===== config.mk =====
export PLATFORM = ihp-sg13g2
export DESIGN_NAME = division_issue_controller
export DESIGN_NICKNAME = d
export VERILOG_FILES = /design/src/rtl/division_issue_controller.sv
export SDC_FILE = /design/constraint.sdc
export NUM_CORES = 1
export LEC_CHECK = 0
export ABC_AREA = 1
export BUFFER_PORTS_ARGS = -buffer_cell sg13g2_buf_4
export CAP_MARGIN = 25
export CORE_MARGIN = 18
export CORE_UTILIZATION = 45
export DETAILED_ROUTE_END_ITERATION = 16
export GPL_ROUTABILITY_DRIVEN = 0
export PLACE_DENSITY = 0.7
export SLEW_MARGIN = 30
export SYNTH_ARGS = -nofsm -noshare
export SYNTH_HDL_FRONTEND = slang
export SYNTH_SLANG_ARGS = --single-unit

===== constraint.sdc =====
create_clock -name clk_i -period 2.1 [get_ports clk_i]
set_clock_uncertainty 0.1 [all_clocks]
set_input_delay 0.21 -clock clk_i [delete_from_list [all_inputs] [get_ports clk_i]]
set_output_delay 0.21 -clock clk_i [all_outputs]
set_load 0.01 [all_outputs]

===== src/rtl/division_issue_controller.sv =====
// -----------------------------------------------------------------------------
// division_issue_controller
//
// Initiator side of the sequential integer divider. Requests from the issue
// stage are buffered in a small FIFO. Operations are sent to the divider one at
// a time, and each result is handed to writeback in request order together with
// its tag. Divide-by-zero and signed-overflow cases are resolved here without
// using the divider.
//
// Operation encoding (2 bits): 2'b00 DIV, 2'b01 DIVU, 2'b10 REM, 2'b11 REMU
//   bit[1] = remainder requested, bit[0] = unsigned
//
// Ports
//   clk_i, rst_i            clock, synchronous active-high reset
//   clk_en_i                clock enable; low freezes all state
//   flush_i                 kills buffered and in-flight work
//   req_*                   valid/ready request channel from the issue stage
//   div_*_o                 operands, operation and one-cycle issue pulse
//   div_result_i,
//   div_data_valid_i,
//   div_idle_i              result, result-valid and idle flag from the divider
//   wb_*                    valid/ready result channel to writeback
// -----------------------------------------------------------------------------
module division_issue_controller #(
    parameter int DATA_WIDTH = 32,
    parameter int TAG_WIDTH  = 6,
    parameter int FIFO_DEPTH = 2
) (
    input  logic                  clk_i,
    input  logic                  rst_i,
    input  logic                  clk_en_i,
    input  logic                  flush_i,
    input  logic                  req_valid_i,
    output logic                  req_ready_o,
    input  logic [DATA_WIDTH-1:0] req_dividend_i,
    input  logic [DATA_WIDTH-1:0] req_divisor_i,
    input  logic [1:0]            req_operation_i,
    input  logic [TAG_WIDTH-1:0]  req_tag_i,
    output logic [DATA_WIDTH-1:0] div_dividend_o,
    output logic [DATA_WIDTH-1:0] div_divisor_o,
    output logic [1:0]            div_operation_o,
    output logic                  div_data_valid_o,
    input  logic [DATA_WIDTH-1:0] div_result_i,
    input  logic                  div_data_valid_i,
    input  logic                  div_idle_i,
    output logic                  wb_valid_o,
    input  logic                  wb_ready_i,
    output logic [DATA_WIDTH-1:0] wb_result_o,
    output logic [TAG_WIDTH-1:0]  wb_tag_o,
    output logic                  wb_divide_by_zero_o
);

    localparam int PTR_W = (FIFO_DEPTH > 1) ? $clog2(FIFO_DEPTH) : 1;
    localparam int CNT_W = PTR_W + 1;
    localparam logic [DATA_WIDTH-1:0] MIN_NEG = {1'b1, {(DATA_WIDTH-1){1'b0}}};

    typedef enum logic [2:0] {
        ST_IDLE  = 3'd0,
        ST_GUARD = 3'd1,
        ST_WAIT  = 3'd2,
        ST_HOLD  = 3'd3,
        ST_DRAIN = 3'd4
    } state_t;

    // Request FIFO
    logic [DATA_WIDTH-1:0] fifo_dividend_r [FIFO_DEPTH];
    logic [DATA_WIDTH-1:0] fifo_divisor_r  [FIFO_DEPTH];
    logic [1:0]            fifo_op_r       [FIFO_DEPTH];
    logic [TAG_WIDTH-1:0]  fifo_tag_r      [FIFO_DEPTH];
    logic [PTR_W-1:0]      rd_ptr_r;
    logic [PTR_W-1:0]      wr_ptr_r;
    logic [CNT_W-1:0]      count_r;
    logic [CNT_W-1:0]      count_nxt_s;
    logic                  ready_r;
    logic                  push_s;
    logic                  pop_s;

    // Head of queue and special-case decode
    logic                  head_valid_s;
    logic [DATA_WIDTH-1:0] head_dividend_s;
    logic [DATA_WIDTH-1:0] head_divisor_s;
    logic [1:0]            head_op_s;
    logic [TAG_WIDTH-1:0]  head_tag_s;
    logic                  zero_s;
    logic                  ovf_s;
    logic                  special_s;
    logic [DATA_WIDTH-1:0] special_result_s;

    // FSM
    state_t                state_r;
    state_t                state_nxt_s;
    logic                  issue_s;
    logic                  bypass_s;
    logic                  capture_s;
    logic                  accept_s;

    // Output / datapath registers
    logic [DATA_WIDTH-1:0] div_dividend_r;
    logic [DATA_WIDTH-1:0] div_divisor_r;
    logic [1:0]            div_op_r;
    logic                  div_valid_r;
    logic [TAG_WIDTH-1:0]  inflight_tag_r;
    logic                  wb_valid_r;
    logic [DATA_WIDTH-1:0] wb_result_r;
    logic [TAG_WIDTH-1:0]  wb_tag_r;
    logic                  wb_dbz_r;

    assign head_valid_s    = (count_r != {CNT_W{1'b0}});
    assign head_dividend_s = fifo_dividend_r[rd_ptr_r];
    assign head_divisor_s  = fifo_divisor_r[rd_ptr_r];
    assign head_op_s       = fifo_op_r[rd_ptr_r];
    assign head_tag_s      = fifo_tag_r[rd_ptr_r];

    // A flushed cycle never enqueues; ready comes from the registered count so
    // a full FIFO cannot push and pop in the same cycle.
    assign push_s = clk_en_i & ~flush_i & req_valid_i & ready_r;
    assign pop_s  = issue_s | bypass_s;

    // Special-case decode on the FIFO head
    always_comb begin
        zero_s           = (head_divisor_s == {DATA_WIDTH{1'b0}});
        ovf_s            = ~head_op_s[0] & (head_dividend_s == MIN_NEG) &
                           (head_divisor_s == {DATA_WIDTH{1'b1}});
        special_s        = zero_s | ovf_s;
        special_result_s = {DATA_WIDTH{1'b0}};
        if (zero_s) begin
            special_result_s = head_op_s[1] ? head_dividend_s : {DATA_WIDTH{1'b1}};
        end else if (ovf_s) begin
            special_result_s = head_op_s[1] ? {DATA_WIDTH{1'b0}} : head_dividend_s;
        end else begin
            special_result_s = {DATA_WIDTH{1'b0}};
        end
    end

    // Next FIFO occupancy
    always_comb begin
        count_nxt_s = count_r;
        if (flush_i) begin
            count_nxt_s = {CNT_W{1'b0}};
        end else begin
            case ({push_s, pop_s})
                2'b10:   count_nxt_s = count_r + CNT_W'(1);
                2'b01:   count_nxt_s = count_r - CNT_W'(1);
                default: count_nxt_s = count_r;
            endcase
        end
    end

    // FIFO storage, pointers, occupancy and ready flag
    always_ff @(posedge clk_i) begin
        if (rst_i) begin
            rd_ptr_r <= {PTR_W{1'b0}};
            wr_ptr_r <= {PTR_W{1'b0}};
            count_r  <= {CNT_W{1'b0}};
            ready_r  <= 1'b1;
            for (int i = 0; i < FIFO_DEPTH; i++) begin
                fifo_dividend_r[i] <= {DATA_WIDTH{1'b0}};
                fifo_divisor_r[i]  <= {DATA_WIDTH{1'b0}};
                fifo_op_r[i]       <= 2'b00;
                fifo_tag_r[i]      <= {TAG_WIDTH{1'b0}};
            end
        end else if (clk_en_i) begin
            if (flush_i) begin
                rd_ptr_r <= {PTR_W{1'b0}};
                wr_ptr_r <= {PTR_W{1'b0}};
            end else begin
                if (push_s) begin
                    fifo_dividend_r[wr_ptr_r] <= req_dividend_i;
                    fifo_divisor_r[wr_ptr_r]  <= req_divisor_i;
                    fifo_op_r[wr_ptr_r]       <= req_operation_i;
                    fifo_tag_r[wr_ptr_r]      <= req_tag_i;
                    wr_ptr_r                  <= wr_ptr_r + PTR_W'(1);
                end
                if (pop_s) begin
                    rd_ptr_r <= rd_ptr_r + PTR_W'(1);
                end
            end
            count_r <= count_nxt_s;
            ready_r <= (count_nxt_s != CNT_W'(FIFO_DEPTH));
        end
    end

    // FSM state register
    always_ff @(posedge clk_i) begin
        if (rst_i) begin
            state_r <= ST_IDLE;
        end else if (clk_en_i) begin
            state_r <= state_nxt_s;
        end
    end

    // FSM next-state logic
    always_comb begin
        state_nxt_s = state_r;
        case (state_r)
            ST_IDLE: begin
                if (flush_i) begin
                    state_nxt_s = ST_IDLE;
                end else if (bypass_s) begin
                    state_nxt_s = ST_HOLD;
                end else if (issue_s) begin
                    state_nxt_s = ST_GUARD;
                end else begin
                    state_nxt_s = ST_IDLE;
                end
            end
            // The divider drops idle one cycle after the pulse, so idle is
            // not trusted here.
            ST_GUARD: begin
                if (flush_i) begin
                    state_nxt_s = ST_DRAIN;
                end else begin
                    state_nxt_s = ST_WAIT;
                end
            end
            // A result arriving with a flush has been consumed and discarded,
            // so nothing is left to drain: return straight to IDLE.
            ST_WAIT: begin
                if (div_data_valid_i) begin
                    state_nxt_s = flush_i ? ST_IDLE : ST_HOLD;
                end else begin
                    state_nxt_s = flush_i ? ST_DRAIN : ST_WAIT;
                end
            end
            ST_HOLD: begin
                if (flush_i || wb_ready_i) begin
                    state_nxt_s = ST_IDLE;
                end else begin
                    state_nxt_s = ST_HOLD;
                end
            end
            // The outstanding result ends the drain even under a fresh flush;
            // otherwise the controller would wait for a result that never comes.
            ST_DRAIN: begin
                if (div_data_valid_i) begin
                    state_nxt_s = ST_IDLE;
                end else begin
                    state_nxt_s = ST_DRAIN;
                end
            end
            default: state_nxt_s = ST_IDLE;
        endcase
    end

    // FSM control outputs
    always_comb begin
        issue_s   = 1'b0;
        bypass_s  = 1'b0;
        capture_s = 1'b0;
        accept_s  = 1'b0;
        case (state_r)
            ST_IDLE: begin
                if (!flush_i && head_valid_s) begin
                    if (special_s) begin
                        bypass_s = 1'b1;
                    end else if (div_idle_i) begin
                        issue_s = 1'b1;
                    end else begin
                        issue_s = 1'b0;
                    end
                end else begin
                    bypass_s = 1'b0;
                end
            end
            ST_WAIT:  capture_s = div_data_valid_i & ~flush_i;
            ST_HOLD:  accept_s  = wb_ready_i & ~flush_i;
            default: begin
                issue_s   = 1'b0;
                bypass_s  = 1'b0;
                capture_s = 1'b0;
                accept_s  = 1'b0;
            end
        endcase
    end

    // Divider issue registers and writeback registers
    always_ff @(posedge clk_i) begin
        if (rst_i) begin
            div_dividend_r <= {DATA_WIDTH{1'b0}};
            div_divisor_r  <= {DATA_WIDTH{1'b0}};
            div_op_r       <= 2'b00;
            div_valid_r    <= 1'b0;
            inflight_tag_r <= {TAG_WIDTH{1'b0}};
            wb_valid_r     <= 1'b0;
            wb_result_r    <= {DATA_WIDTH{1'b0}};
            wb_tag_r       <= {TAG_WIDTH{1'b0}};
            wb_dbz_r       <= 1'b0;
        end else if (clk_en_i) begin
            div_valid_r <= issue_s;
            if (issue_s) begin
                div_dividend_r <= head_dividend_s;
                div_divisor_r  <= head_divisor_s;
                div_op_r       <= head_op_s;
                inflight_tag_r <= head_tag_s;
            end
            if (flush_i) begin
                wb_valid_r <= 1'b0;
            end else if (bypass_s) begin
                wb_valid_r  <= 1'b1;
                wb_result_r <= special_result_s;
                wb_tag_r    <= head_tag_s;
                wb_dbz_r    <= zero_s;
            end else if (capture_s) begin
                wb_valid_r  <= 1'b1;
                wb_result_r <= div_result_i;
                wb_tag_r    <= inflight_tag_r;
                wb_dbz_r    <= 1'b0;
            end else if (accept_s) begin
                wb_valid_r <= 1'b0;
            end
        end
    end

    assign req_ready_o         = ready_r;
    assign div_dividend_o      = div_dividend_r;
    assign div_divisor_o       = div_divisor_r;
    assign div_operation_o     = div_op_r;
    // A frozen pulse must not be seen by the divider while the enable is low.
    assign div_data_valid_o    = div_valid_r & clk_en_i;
    assign wb_valid_o          = wb_valid_r;
    assign wb_result_o         = wb_result_r;
    assign wb_tag_o            = wb_tag_r;
    assign wb_divide_by_zero_o = wb_dbz_r;

endmodule


==> results of run 1 <==
## path summary, 6_finish.rpt
path | start | to | slack [ps] | cells past startpoint
setup / recovery | register | wb_result_o[16]$_SDFFE_PP0P_ | -30 | 23
hold / removal | req_dividend_i[7] | fifo_dividend_r[1][7]$_SDFFCE_PN0P_ | 20 | 3
hold reg to reg | div_dividend_o[24]$_SDFFE_PP0P_ | div_dividend_o[24]$_SDFFE_PP0P_ | 180 | 2
setup reg to reg | register | wb_result_o[16]$_SDFFE_PP0P_ | -30 | 23
## final cells by class
cell class | instances | area (um^2) | share of cell area (%)
tie | 266 | 1930 | 5.86
clock buffer | 50 | 2070 | 6.29
inverter | 197 | 1100 | 3.35
multi-input combinational | 896 | 7780 | 23.6
timing repair buffer | 564 | 7040 | 21.4
sequential | 266 | 13000 | 39.5
## worst max-delay path: stages (launching register included)
cell      delay [ps]
dfrbpq_2         210
buf_8             90
buf_16            70
buf_16            60
buf_16            70
buf_1             60
o21ai_1           70
nor2_1            80
nand2_1           80
nor2_2           100
nand2_2           70
nor3_2           110
nand2_2           70
nand2_2           40
nand2_2           50
nand2_2           40
nand2_2           70
buf_8            100
inv_8             30
nand2_2           80
inv_4             90
buf_1             80
o21ai_1           70
a21oi_1           90
## layout by cell type, fill, tap and decap left out, types with 30 or more instances in the layout
cell type / Yosys / routed
buf_8: 5 / 42
dlygate4sd3_1: 0 / 54
buf_1: 62 / 201
inv_1: 194 / 194
a22oi_1: 31 / 31
a21oi_1: 129 / 126
buf_4: 10 / 240
dfrbpq_1: 266 / 265
tiehi: 1 / 266
buf_16: 3 / 44
o21ai_1: 284 / 284
nand2_2: 8 / 30
nand2_1: 300 / 278
nor2_1: 73 / 57
buf_2: 14 / 33
## per-layer routing
layer	share of wire (%)	wire length (um)
Metal2	53	29000
Metal3	44	24200
Metal4	3.4	1880
Metal5	0	0
## registers in the layout, summed over array words and instances (netlist names), 4 cells and up, named ones only
signal / count
fifo_divisor_r: 64
fifo_tag_r: 12
inflight_tag_r: 6
fifo_dividend_r: 64
div_divisor_o: 32
wb_result_o: 32
fifo_op_r: 4
wb_tag_o: 6
div_dividend_o: 32
## timing repair
| item | in CTS | in global routing |
|---|---|---|
| gates resized for setup | 38 | 67 |
| setup buffers | 23 | 14 |
| hold endpoints to repair | 83 | 4 |
| pin swaps | 17 | 48 |
| hold buffers | 50 | 4 |
| setup endpoints to repair | 119 | 110 |
| cloned | 0 | 0 |
## power by group through the flow
stage               logic, uW  clock network [uW]  registers [uW]
finish                    648                4690            6980
global route              711                4910            6990
CTS                       615                4720            6980
detailed placement        537                   0            7040
global placement          532                   0            7040
floorplan                 259                   0            7030
## stage by stage
step / area (um^2) / hold slack (ps) / cells / utilization, %
2_1_floorplan: 24600 / 166 / 1719 / -
3_3_place_gp: 29200 / 175 / 2100 / 58.3
3_5_place_dp: 29200 / 180 / 2102 / 58.4
4_1_cts: 32400 / 0.00805 / 2225 / 64.8
5_1_grt: 33000 / 1.22 / 2239 / 65.9
6_report: 33000 / 19.6 / 2239 / 65.9
## logic make-up after synthesis
kind of cell	synth area share (%)
AO/OA/AOI/OAI	18.1
XOR/XNOR	0.128
buffers and inverters	9.16
flip-flops	57.4
other	0.0320
AND/OR/NAND/NOR	15.2
==> impl_metrics.prom, run 1 <==
# TYPE chip_impl_metric gauge
chip_impl_metric{name="track_usage",unit="%"} 10.4
chip_impl_metric{name="yosysUniqueCellTypes",unit=""} 28
chip_impl_metric{name="power_switching",unit="uW"} 1940
chip_impl_metric{name="grt_util_metal4",unit="%"} 0.0952
chip_impl_metric{name="sw_frac_of_total",unit="%"} 15.7
chip_impl_metric{name="tapcell.inserted",unit=""} 0
chip_impl_metric{name="finalWirelength",unit="um"} 55100
chip_impl_metric{name="clk_transition_reported_paths",unit="ps"} 30
chip_impl_metric{name="cp_max_fo",unit=""} 8
chip_impl_metric{name="final_max_slew_viol_count",unit=""} 0
chip_impl_metric{name="ys_seq_elements",unit=""} 266
chip_impl_metric{name="critPathArrivalTime",unit="ps"} 2200
chip_impl_metric{name="drt-wirelength-per-cell",unit="um"} 24.6
chip_impl_metric{name="final.setup.tns",unit="ps"} -202
chip_impl_metric{name="irDropWorstVdd",unit="mV"} 10.0
chip_impl_info{name="grt_setup_unrepaired",value="true"} 1
chip_impl_metric{name="die_h",unit="um"} 261
chip_impl_metric{name="dpl.hpwl",unit="um"} 43700
chip_impl_metric{name="power_frac_seq",unit="%"} 56.7
chip_impl_info{name="nature_of_the_critical_path_startpoint",value="register"} 1
chip_impl_metric{name="h-tree-depth",unit=""} 3
chip_impl_metric{name="avgViaCountPerCell",unit=""} 5.27
chip_impl_metric{name="fin_total_pwr",unit="uW"} 12300
chip_impl_metric{name="worst-slew-pin-transition",unit="ps"} 483
chip_impl_metric{name="timing.final.hold_violations",unit=""} 0
chip_impl_metric{name="power.density",unit="nW/um^2"} 374
chip_impl_metric{name="drt-initial-drc-count",unit=""} 719
chip_impl_metric{name="layout-area-overhead-vs-synth",unit="%"} 45.2
chip_impl_metric{name="drc",unit=""} 0
chip_impl_metric{name="fp-row-count",unit=""} 59
chip_impl_info{name="yosys-top-cells-count",value="nand2_1 (300), o21ai_1 (284), dfrbpq_1 (266), inv_1 (194), a21oi_1 (129)"} 1
chip_impl_metric{name="cts_made_buffers",unit=""} 43
chip_impl_metric{name="cts.path.max_buffers",unit=""} 3
chip_impl_metric{name="global_route_wire_length_before_repair",unit="um"} 83700
chip_impl_metric{name="power_frac_comb",unit="%"} 5.3
chip_impl_metric{name="avgSynthCellArea",unit="um^2"} 15.6
chip_impl_metric{name="yosysSeqAreaShare",unit="%"} 57.4
chip_impl_metric{name="grt_remaining_overflow",unit=""} 0
chip_impl_metric{name="internal_power",unit="uW"} 10400
chip_impl_metric{name="grt_max_degree",unit=""} 9
chip_impl_info{name="grt_busiest_layer",value="Metal2"} 1
chip_impl_metric{name="report.final.setup_viol",unit=""} 15
chip_impl_metric{name="leakage_power",unit="uW"} 1.32
chip_impl_metric{name="starting_density",unit="%"} 45.4
chip_impl_info{name="status",value="complete, but fails checks"} 1
chip_impl_metric{name="antenna_found_initial",unit=""} 0
chip_impl_metric{name="fin_nets",unit=""} 2346
chip_impl_metric{name="yosysWarningCount",unit=""} 1
chip_impl_metric{name="maxSlewHeadroom",unit="%"} 80.7
chip_impl_metric{name="post-route-period-util",unit="%"} 102
chip_impl_metric{name="die_w",unit="um"} 261
chip_impl_info{name="setup.worst_path.class",value="reg2reg"} 1
chip_impl_metric{name="clock_sink_count",unit=""} 266
chip_impl_metric{name="netlist_area",unit="um^2"} 22700
chip_impl_metric{name="syn_inst",unit=""} 1454
chip_impl_info{name="synthMostInstantiatedCell",value="nand2_1"} 1
chip_impl_metric{name="drt_pre_antenna_iters",unit=""} 5
chip_impl_metric{name="pre_cts_ws",unit="ps"} -356
chip_impl_metric{name="post-route-min-period",unit="ps"} 2130
chip_impl_metric{name="vias",unit=""} 11800
chip_impl_metric{name="grt.metal2_usage",unit="%"} 26.0
chip_impl_metric{name="layout_setup_ws",unit="ps"} -32.0
chip_impl_info{name="clockRootBuffer",value="buf_8"} 1
chip_impl_metric{name="fill_cells",unit=""} 2434
chip_impl_info{name="hp-class",value="in2reg"} 1
chip_impl_info{name="netlist_top_cells_area",value="dfrbpq_1 (57%), o21ai_1 (11%), nand2_1 (9.6%), a21oi_1 (5.2%), inv_1 (4.7%)"} 1
chip_impl_metric{name="floorplan.core_area",unit="um^2"} 50000
chip_impl_metric{name="highest_achievable_clock_rate",unit="MHz"} 469
chip_impl_metric{name="drive_above_1_share",unit="%"} 18.8
chip_impl_metric{name="first_global_vias",unit=""} 12100
chip_impl_metric{name="power_frac_clock",unit="%"} 38.1
chip_impl_metric{name="floorplan.die_area",unit="um^2"} 67900
chip_impl_metric{name="drt.antenna.violating_nets",unit=""} 0
chip_impl_info{name="failed_checks",value="negative setup slack"} 1
chip_impl_info{name="yosys_most_used_dff",value="dfrbpq_1"} 1
chip_impl_metric{name="number_of_port_buffers",unit=""} 219
chip_impl_metric{name="worstSkewPairLatency",unit="ps"} 300
chip_impl_metric{name="synth_largest_type_area_fraction",unit="%"} 57.4
chip_impl_info{name="worst_setup_path_end_kind",value="register"} 1
chip_impl_info{name="cts_tree",value="built"} 1
chip_impl_metric{name="max_fanout_violation_count",unit=""} 0
chip_impl_metric{name="ios",unit=""} 220
chip_impl_metric{name="antenna_cells",unit=""} 0
chip_impl_info{name="synth.largest_area_cell",value="dfrbpq_1"} 1
chip_impl_metric{name="timing.max_cap.violations",unit=""} 0
chip_impl_metric{name="worst_ep_required_time",unit="ps"} 2160
chip_impl_metric{name="grt_use_metal3",unit="%"} 16.6
Note: power is estimated with default switching activity, not from simulation.
==> inputs of run 2 (changes only) <==
--- a/config.mk
+++ b/config.mk
@@ -6,13 +6,13 @@
 export NUM_CORES = 1
 export LEC_CHECK = 0
 export ABC_AREA = 1
-export BUFFER_PORTS_ARGS = -buffer_cell sg13g2_buf_4
+export BUFFER_PORTS_ARGS = -buffer_cell sg13g2_buf_2
 export CAP_MARGIN = 25
 export CORE_MARGIN = 18
 export CORE_UTILIZATION = 45
 export DETAILED_ROUTE_END_ITERATION = 16
 export GPL_ROUTABILITY_DRIVEN = 0
-export PLACE_DENSITY = 0.7
+export PLACE_DENSITY = 0.73
 export SLEW_MARGIN = 30
 export SYNTH_ARGS = -nofsm -noshare
 export SYNTH_HDL_FRONTEND = slang
==> constraint.sdc (replaced) <==
create_clock -name clk_i -period 1.9 [get_ports clk_i]
set_clock_uncertainty 0.1 [all_clocks]
set_input_delay 0.38 -clock clk_i [delete_from_list [all_inputs] [get_ports clk_i]]
set_output_delay 0.38 -clock clk_i [all_outputs]
set_load 0.01 [all_outputs]
==> run 2 against run 1 <==
The run still ends with negative setup slack unresolved. Critical path depth is 3 lower. Die area stayed put. Largest power group unchanged. Utilization is 3.2 points lower. Sequential power is 11% higher. Register-to-register slack worse by 210 ps. Global-route usage is 0.56 points lower.
==> impl_metrics.prom, run 2 (synthesis results as in run 1) <==
# TYPE chip_impl_metric gauge
chip_impl_info{name="status",value="complete, but fails checks"} 1
chip_impl_info{name="failed_checks",value="negative setup slack"} 1
chip_impl_metric{name="post-place-cells",unit=""} 2092
chip_impl_metric{name="antenna_cells",unit=""} 0
chip_impl_metric{name="worstSkewPairLatency",unit="ps"} 300
chip_impl_metric{name="first_global_vias",unit=""} 11700
chip_impl_info{name="largest_registers",value="fifo_dividend_r x64, fifo_divisor_r x64"} 1
chip_impl_metric{name="maxSlewHeadroom",unit="%"} 89.1
chip_impl_metric{name="slowest_delay",unit="ps"} 210
chip_impl_metric{name="fin_total_pwr",unit="uW"} 13500
chip_impl_info{name="grt_setup_unrepaired",value="true"} 1
chip_impl_info{name="crit_family",value="simple AND/OR/NAND/NOR gates"} 1
chip_impl_info{name="final_cell_mix",value="o21ai_1 (284), nand2_1 (271), tiehi (266), dfrbpq_1 (265), buf_2 (245)"} 1
chip_impl_info{name="timing.critical_path.slowest_stage_cell",value="dfrbpq_2"} 1
chip_impl_info{name="final_common_cell",value="o21ai_1"} 1
chip_impl_info{name="setup.worst_path.class",value="reg2reg"} 1
chip_impl_metric{name="avgViaCountPerCell",unit=""} 5.25
chip_impl_metric{name="hold_ws",unit="ps"} 155
chip_impl_metric{name="drc",unit=""} 0
chip_impl_info{name="cts_tree",value="built"} 1
chip_impl_metric{name="floorplan.core_area",unit="um^2"} 50000
chip_impl_metric{name="number_of_port_buffers",unit=""} 219
chip_impl_metric{name="clk_transition_reported_paths",unit="ps"} 30
chip_impl_metric{name="cp_max_fo",unit=""} 8
chip_impl_metric{name="highest_achievable_clock_rate",unit="MHz"} 466
chip_impl_metric{name="die_h",unit="um"} 261
chip_impl_metric{name="worst-slew-pin-transition",unit="ps"} 272
chip_impl_metric{name="drive_above_1_share",unit="%"} 20.2
chip_impl_metric{name="floorplan.die_area",unit="um^2"} 67900
chip_impl_metric{name="grt_max_degree",unit=""} 9
chip_impl_metric{name="starting_density",unit="%"} 45.4
chip_impl_metric{name="fp-row-count",unit=""} 59
chip_impl_metric{name="vias",unit=""} 11400
chip_impl_metric{name="h-tree-depth",unit=""} 3
chip_impl_metric{name="timing.final.hold_violations",unit=""} 0
chip_impl_metric{name="global_route_wire_length_before_repair",unit="um"} 79500
chip_impl_metric{name="drt-initial-drc-count",unit=""} 674
chip_impl_metric{name="grt_remaining_overflow",unit=""} 0
chip_impl_info{name="top_layer_used",value="Metal5"} 1
chip_impl_metric{name="antenna_found_initial",unit=""} 0
chip_impl_metric{name="max_fanout_violation_count",unit=""} 0
chip_impl_metric{name="final_max_slew_viol_count",unit=""} 0
chip_impl_metric{name="fin_nets",unit=""} 2284
chip_impl_metric{name="metal2_length",unit="um"} 27300
chip_impl_metric{name="timing.max_cap.violations",unit=""} 0
chip_impl_metric{name="drt.antenna.violating_nets",unit=""} 0
chip_impl_metric{name="critPathArrivalTime",unit="ps"} 2220
chip_impl_info{name="nature_of_the_critical_path_startpoint",value="register"} 1
chip_impl_info{name="path_common_cell",value="nand2_2"} 1
chip_impl_metric{name="metal3_length",unit="um"} 23200
chip_impl_info{name="critical_path.cell_chain",value="buf_16 > buf_16 > buf_8 > nand2_2 > o21ai_1 > buf_1 > buf_1 > nor4_2 > nand2_1 > nor2_2 > nand2_2 > nand2_2 > nand2_2 > nand2_2 > nand2_2 > nor2b_2 > buf_8 > buf_16 > a22oi_1 > a21oi_1"} 1
chip_impl_metric{name="route.metal4.wl",unit="um"} 2100
chip_impl_metric{name="cts_made_buffers",unit=""} 43
chip_impl_metric{name="leakage_power",unit="uW"} 1.38
chip_impl_metric{name="clock_sink_count",unit=""} 266
chip_impl_metric{name="drt_pre_antenna_iters",unit=""} 4
chip_impl_info{name="worst_setup_path_end_kind",value="register"} 1
chip_impl_metric{name="drt-wirelength-per-cell",unit="um"} 24.2
chip_impl_info{name="clockRootBuffer",value="buf_8"} 1
chip_impl_metric{name="track_usage",unit="%"} 9.88
chip_impl_metric{name="pre_cts_ws",unit="ps"} -349
chip_impl_metric{name="post-route-min-period",unit="ps"} 2140
chip_impl_metric{name="cts.path.max_buffers",unit=""} 3
chip_impl_metric{name="report.final.setup_viol",unit=""} 118
chip_impl_metric{name="worst_ep_required_time",unit="ps"} 1970
chip_impl_metric{name="die_w",unit="um"} 261
chip_impl_metric{name="layout-area-overhead-vs-synth",unit="%"} 38.2
chip_impl_metric{name="power.density",unit="nW/um^2"} 431
chip_impl_metric{name="finalWirelength",unit="um"} 52600
chip_impl_metric{name="tapcell.inserted",unit=""} 0
chip_impl_info{name="hp-class",value="in2reg"} 1
chip_impl_metric{name="post-route-period-util",unit="%"} 113
chip_impl_metric{name="irDropWorstVdd",unit="mV"} 14.7
chip_impl_metric{name="postLayoutCoreUtil",unit="%"} 62.7
chip_impl_metric{name="dpl.hpwl",unit="um"} 41800
chip_impl_metric{name="layout_setup_ws",unit="ps"} -245
chip_impl_metric{name="ios",unit=""} 220
chip_impl_metric{name="crit_path_buffers_inverters",unit=""} 7
chip_impl_metric{name="final_cell_count_no_fill",unit=""} 2177
## run 2: area by class of cell
cell class	instances	area, um^2
Sequential cell	266	13000
Fill cell	2555	18600
Inverter	197	1100
Timing Repair Buffer	502	5390
Clock buffer	50	2070
Multi-Input combinational cell	896	7840
Tie cell	266	1930
## run 2: repair_timing
action	CTS	global route
pin swaps	23	49
endpoints found under the setup margin	119	119
setup buffers	14	23
gates resized for setup	68	78
hold buffers	0	0
## run 2: path summary, 6_finish.rpt
check | from | endpoint | slack (ps) | cells after the start
worst min-delay path | rst_i | rd_ptr_r$_SDFFE_PP0P_ | 160 | 2
worst max-delay path | register | wb_result_o[8]$_SDFFE_PP0P_ | -240 | 20
worst max register to register | register | wb_result_o[8]$_SDFFE_PP0P_ | -240 | 20
worst min register to register | div_dividend_o[16]$_SDFFE_PP0P_ | div_dividend_o[16]$_SDFFE_PP0P_ | 190 | 2
## run 2: report_power, final
part           internal, uW  switching [uW]
logic                   225             380
clock network          3470            1720
registers              7690            29.2
## run 2: metrics by stage
step / setup TNS (ps) / instance area (um^2)
2_1_floorplan: 0 / 24600
3_3_place_gp: -29810 / 28000
3_5_place_dp: -32190 / 28000
4_1_cts: -10390 / 30600
5_1_grt: -26720 / 31400
6_report: -16630 / 31400
## run 2: per-layer routing
| layer | global-route usage, % | up-vias |
|---|---|---|
| Metal4 | 0.482 | 2 |
| Metal5 | 0 | - |
| Metal1 | - | 6100 |
| Metal2 | 24.2 | 5048 |
| Metal3 | 15.8 | 269 |
==> inputs of run 3 (changes only) <==
--- a/config.mk
+++ b/config.mk
@@ -12,7 +12,7 @@
 export CORE_UTILIZATION = 45
 export DETAILED_ROUTE_END_ITERATION = 16
 export GPL_ROUTABILITY_DRIVEN = 0
-export PLACE_DENSITY = 0.73
+export PLACE_DENSITY = 0.7
 export SLEW_MARGIN = 30
 export SYNTH_ARGS = -nofsm -noshare
 export SYNTH_HDL_FRONTEND = slang
==> constraint.sdc (replaced) <==
create_clock -name clk_i -period 2.4 [get_ports clk_i]
set_clock_uncertainty 0.1 [all_clocks]
set_input_delay 0.48 -clock clk_i [delete_from_list [all_inputs] [get_ports clk_i]]
set_output_delay 0.48 -clock clk_i [all_outputs]
set_load 0.01 [all_outputs]
==> run 3 against run 2 <==
Utilization down 4.1 points. Maximum frequency shrank 5.6%. Flip-flop and latch count unchanged. Hold slack better by 29 ps. Final area is 6.5% lower. Global-route usage about the same. Power fell by 21%. Register-to-register slack better by 370 ps. The run now ends clean. Cell count is 4.2% lower.
==> impl_metrics.prom, run 3 (synthesis results as in run 1) <==
# TYPE chip_impl_metric gauge
chip_impl_metric{name="track_usage",unit="%"} 9.86
chip_impl_metric{name="reg2reg_depth",unit=""} 19
chip_impl_metric{name="clk_transition_reported_paths",unit="ps"} 30
chip_impl_metric{name="cp_max_fo",unit=""} 8
chip_impl_info{name="min-delay-start",value="fifo_divisor_r[1][7]$_SDFFCE_PN0P_"} 1
chip_impl_info{name="crit-reg2reg-capture",value="wb_result_o[10]$_SDFFE_PP0P_"} 1
chip_impl_metric{name="post-place-cells",unit=""} 2028
chip_impl_metric{name="report.final.setup_viol",unit=""} 0
chip_impl_metric{name="final.setup.tns",unit="ps"} 0
chip_impl_metric{name="die_w",unit="um"} 261
chip_impl_info{name="status",value="finished, final reports clean"} 1
chip_impl_metric{name="starting_density",unit="%"} 45.4
chip_impl_metric{name="final_design_area_no_fill",unit="um^2"} 29300
chip_impl_metric{name="post-route-period-util",unit="%"} 94.6
chip_impl_metric{name="floorplan.core_area",unit="um^2"} 50000
chip_impl_info{name="nature_of_the_critical_path_startpoint",value="register"} 1
chip_impl_metric{name="first_global_vias",unit=""} 11200
chip_impl_info{name="clockRootBuffer",value="buf_8"} 1
chip_impl_metric{name="clock_sink_count",unit=""} 266
chip_impl_metric{name="worst_ep_required_time",unit="ps"} 2480
chip_impl_metric{name="placed_instance_area",unit="um^2"} 27100
chip_impl_metric{name="irDropWorstVdd",unit="mV"} 10.9
chip_impl_metric{name="dpl.hpwl",unit="um"} 42200
chip_impl_metric{name="drt-initial-drc-count",unit=""} 651
chip_impl_metric{name="leakage_power",unit="uW"} 1.44
chip_impl_metric{name="floorplan.die_area",unit="um^2"} 67900
chip_impl_metric{name="worst-slew-pin-transition",unit="ps"} 295
chip_impl_metric{name="maxSlewHeadroom",unit="%"} 88.2
chip_impl_info{name="cts_tree",value="built"} 1
chip_impl_info{name="final_cell_mix",value="nand2_1 (294), o21ai_1 (284), dfrbpq_1 (266), tiehi (266), buf_2 (244)"} 1
chip_impl_metric{name="cts.path.max_buffers",unit=""} 3
chip_impl_metric{name="drive_above_1_share",unit="%"} 16.2
chip_impl_metric{name="layout-area-overhead-vs-synth",unit="%"} 29.2
chip_impl_info{name="critical_path.cell_chain",value="buf_2 > buf_1 > o21ai_1 > buf_2 > nor2_1 > nor2b_1 > nand2_1 > nor3_2 > nand2_2 > nand2_2 > nand2_2 > nand2_2 > nand2_2 > inv_8 > nand2_2 > inv_4 > buf_4 > o21ai_1 > a21oi_1"} 1
chip_impl_metric{name="drt.antenna.violating_nets",unit=""} 0
chip_impl_metric{name="finalWirelength",unit="um"} 52400
chip_impl_metric{name="fp-row-count",unit=""} 59
chip_impl_metric{name="avgViaCountPerCell",unit=""} 5.33
chip_impl_metric{name="h-tree-depth",unit=""} 3
chip_impl_info{name="worst_setup_path_end_kind",value="register"} 1
chip_impl_info{name="largest_registers",value="fifo_dividend_r x64, fifo_divisor_r x64"} 1
chip_impl_metric{name="highest_achievable_clock_rate",unit="MHz"} 440
chip_impl_metric{name="final_cell_count_no_fill",unit=""} 2085
chip_impl_metric{name="number_of_port_buffers",unit=""} 219
chip_impl_metric{name="final_max_slew_viol_count",unit=""} 0
chip_impl_metric{name="cts_made_buffers",unit=""} 43
chip_impl_metric{name="tapcell.inserted",unit=""} 0
chip_impl_metric{name="antenna_found_initial",unit=""} 0
chip_impl_metric{name="fin_total_pwr",unit="uW"} 10600
chip_impl_info{name="min_delay_worst_endpoint",value="fifo_divisor_r[1][7]$_SDFFCE_PN0P_"} 1
chip_impl_info{name="final_common_cell",value="nand2_1"} 1
chip_impl_metric{name="antenna_cells",unit=""} 0
chip_impl_metric{name="postLayoutCoreUtil",unit="%"} 58.7
chip_impl_metric{name="timing.final.hold_violations",unit=""} 0
chip_impl_metric{name="worstSkewPairLatency",unit="ps"} 310
chip_impl_metric{name="ff_to_ff_setup_slack",unit="ps"} 130
chip_impl_info{name="hp-class",value="reg2reg"} 1
chip_impl_metric{name="timing.max_cap.violations",unit=""} 0
chip_impl_metric{name="grt_max_degree",unit=""} 9
chip_impl_metric{name="max_fanout_violation_count",unit=""} 0
chip_impl_metric{name="vias",unit=""} 11100
chip_impl_metric{name="critPathArrivalTime",unit="ps"} 2350
chip_impl_info{name="timing.critical_path.slowest_stage_cell",value="dfrbpq_1"} 1
chip_impl_metric{name="drc",unit=""} 0
chip_impl_metric{name="power.density",unit="nW/um^2"} 363
chip_impl_metric{name="ios",unit=""} 220
chip_impl_metric{name="die_h",unit="um"} 261
chip_impl_info{name="path_common_cell",value="nand2_2"} 1
chip_impl_metric{name="fin_nets",unit=""} 2192
chip_impl_metric{name="drt_pre_antenna_iters",unit=""} 5
chip_impl_metric{name="cts_hold_buffers",unit=""} 0
chip_impl_metric{name="post-route-min-period",unit="ps"} 2270
chip_impl_metric{name="grt_remaining_overflow",unit=""} 0
chip_impl_metric{name="slowest_delay",unit="ps"} 190
chip_impl_metric{name="worstHoldPathCells",unit=""} 2
chip_impl_metric{name="drt-wirelength-per-cell",unit="um"} 25.1
chip_impl_info{name="setup.worst_path.class",value="reg2reg"} 1
chip_impl_metric{name="global_route_wire_length_before_repair",unit="um"} 78100
[run 3: per-stage QoR]
stage	hold WS [ps]	worst slack [ps]
final	185	129
after detailed placement	179	-131
after global placement	175	66.2
after floorplan	166	574
after global routing	194	-9.27
after CTS	188	22.3
[run 3: layout make-up]
type	count	area [um^2]
Multi-Input combinational cell	896	7630
Inverter	197	1100
Fill cell	2759	20700
Timing Repair Buffer	410	3570
Tie cell	266	1930
Clock buffer	50	2070
Sequential cell	266	13000
[run 3: worst max path at each step]
stage             start                      endpoint  slack (ps)  cells past startpoint
2_1_floorplan  register  wb_result_o[24]$_SDFFE_PP0P_         570                     20
3_3_place_gp   register   wb_result_o[4]$_SDFFE_PP0P_          70                     16
3_5_place_dp   register   wb_result_o[8]$_SDFFE_PP0P_        -130                     20
4_1_cts        register  wb_result_o[28]$_SDFFE_PP0P_          20                     21
5_1_grt        register  wb_result_o[24]$_SDFFE_PP0P_          -9                     23
6_report       register  wb_result_o[10]$_SDFFE_PP0P_         130                     19
[run 3: worst max-delay path, delay by kind of cell, from the launching register on]
kind | cells | cell delay, ps
and+or+nand+nor | 10 | 930
DFF | 1 | 190
buffers and inverters | 6 | 670
AOI/OAI and AO/OA | 3 | 260
[run 3: report_power, final]
part	total [uW]	switching, uW	internal [uW]
clock	4120	1370	2750
combinational	420	281	138
sequential	6110	22.3	6090
[run 3: repair_timing]
item                                    in CTS  in global routing
gates resized for setup                      2                 31
pin swaps                                    0                  7
setup buffers                                2                  5
endpoints found under the setup margin      32                 69
[run 3: metal layers]
layer	vias up	global-route usage, %	wire, um
Metal3	277	15.8	23400
Metal1	5897	-	-
Metal4	4	0.159	1890
Metal5	-	0	63
Metal2	4940	24.3	27100
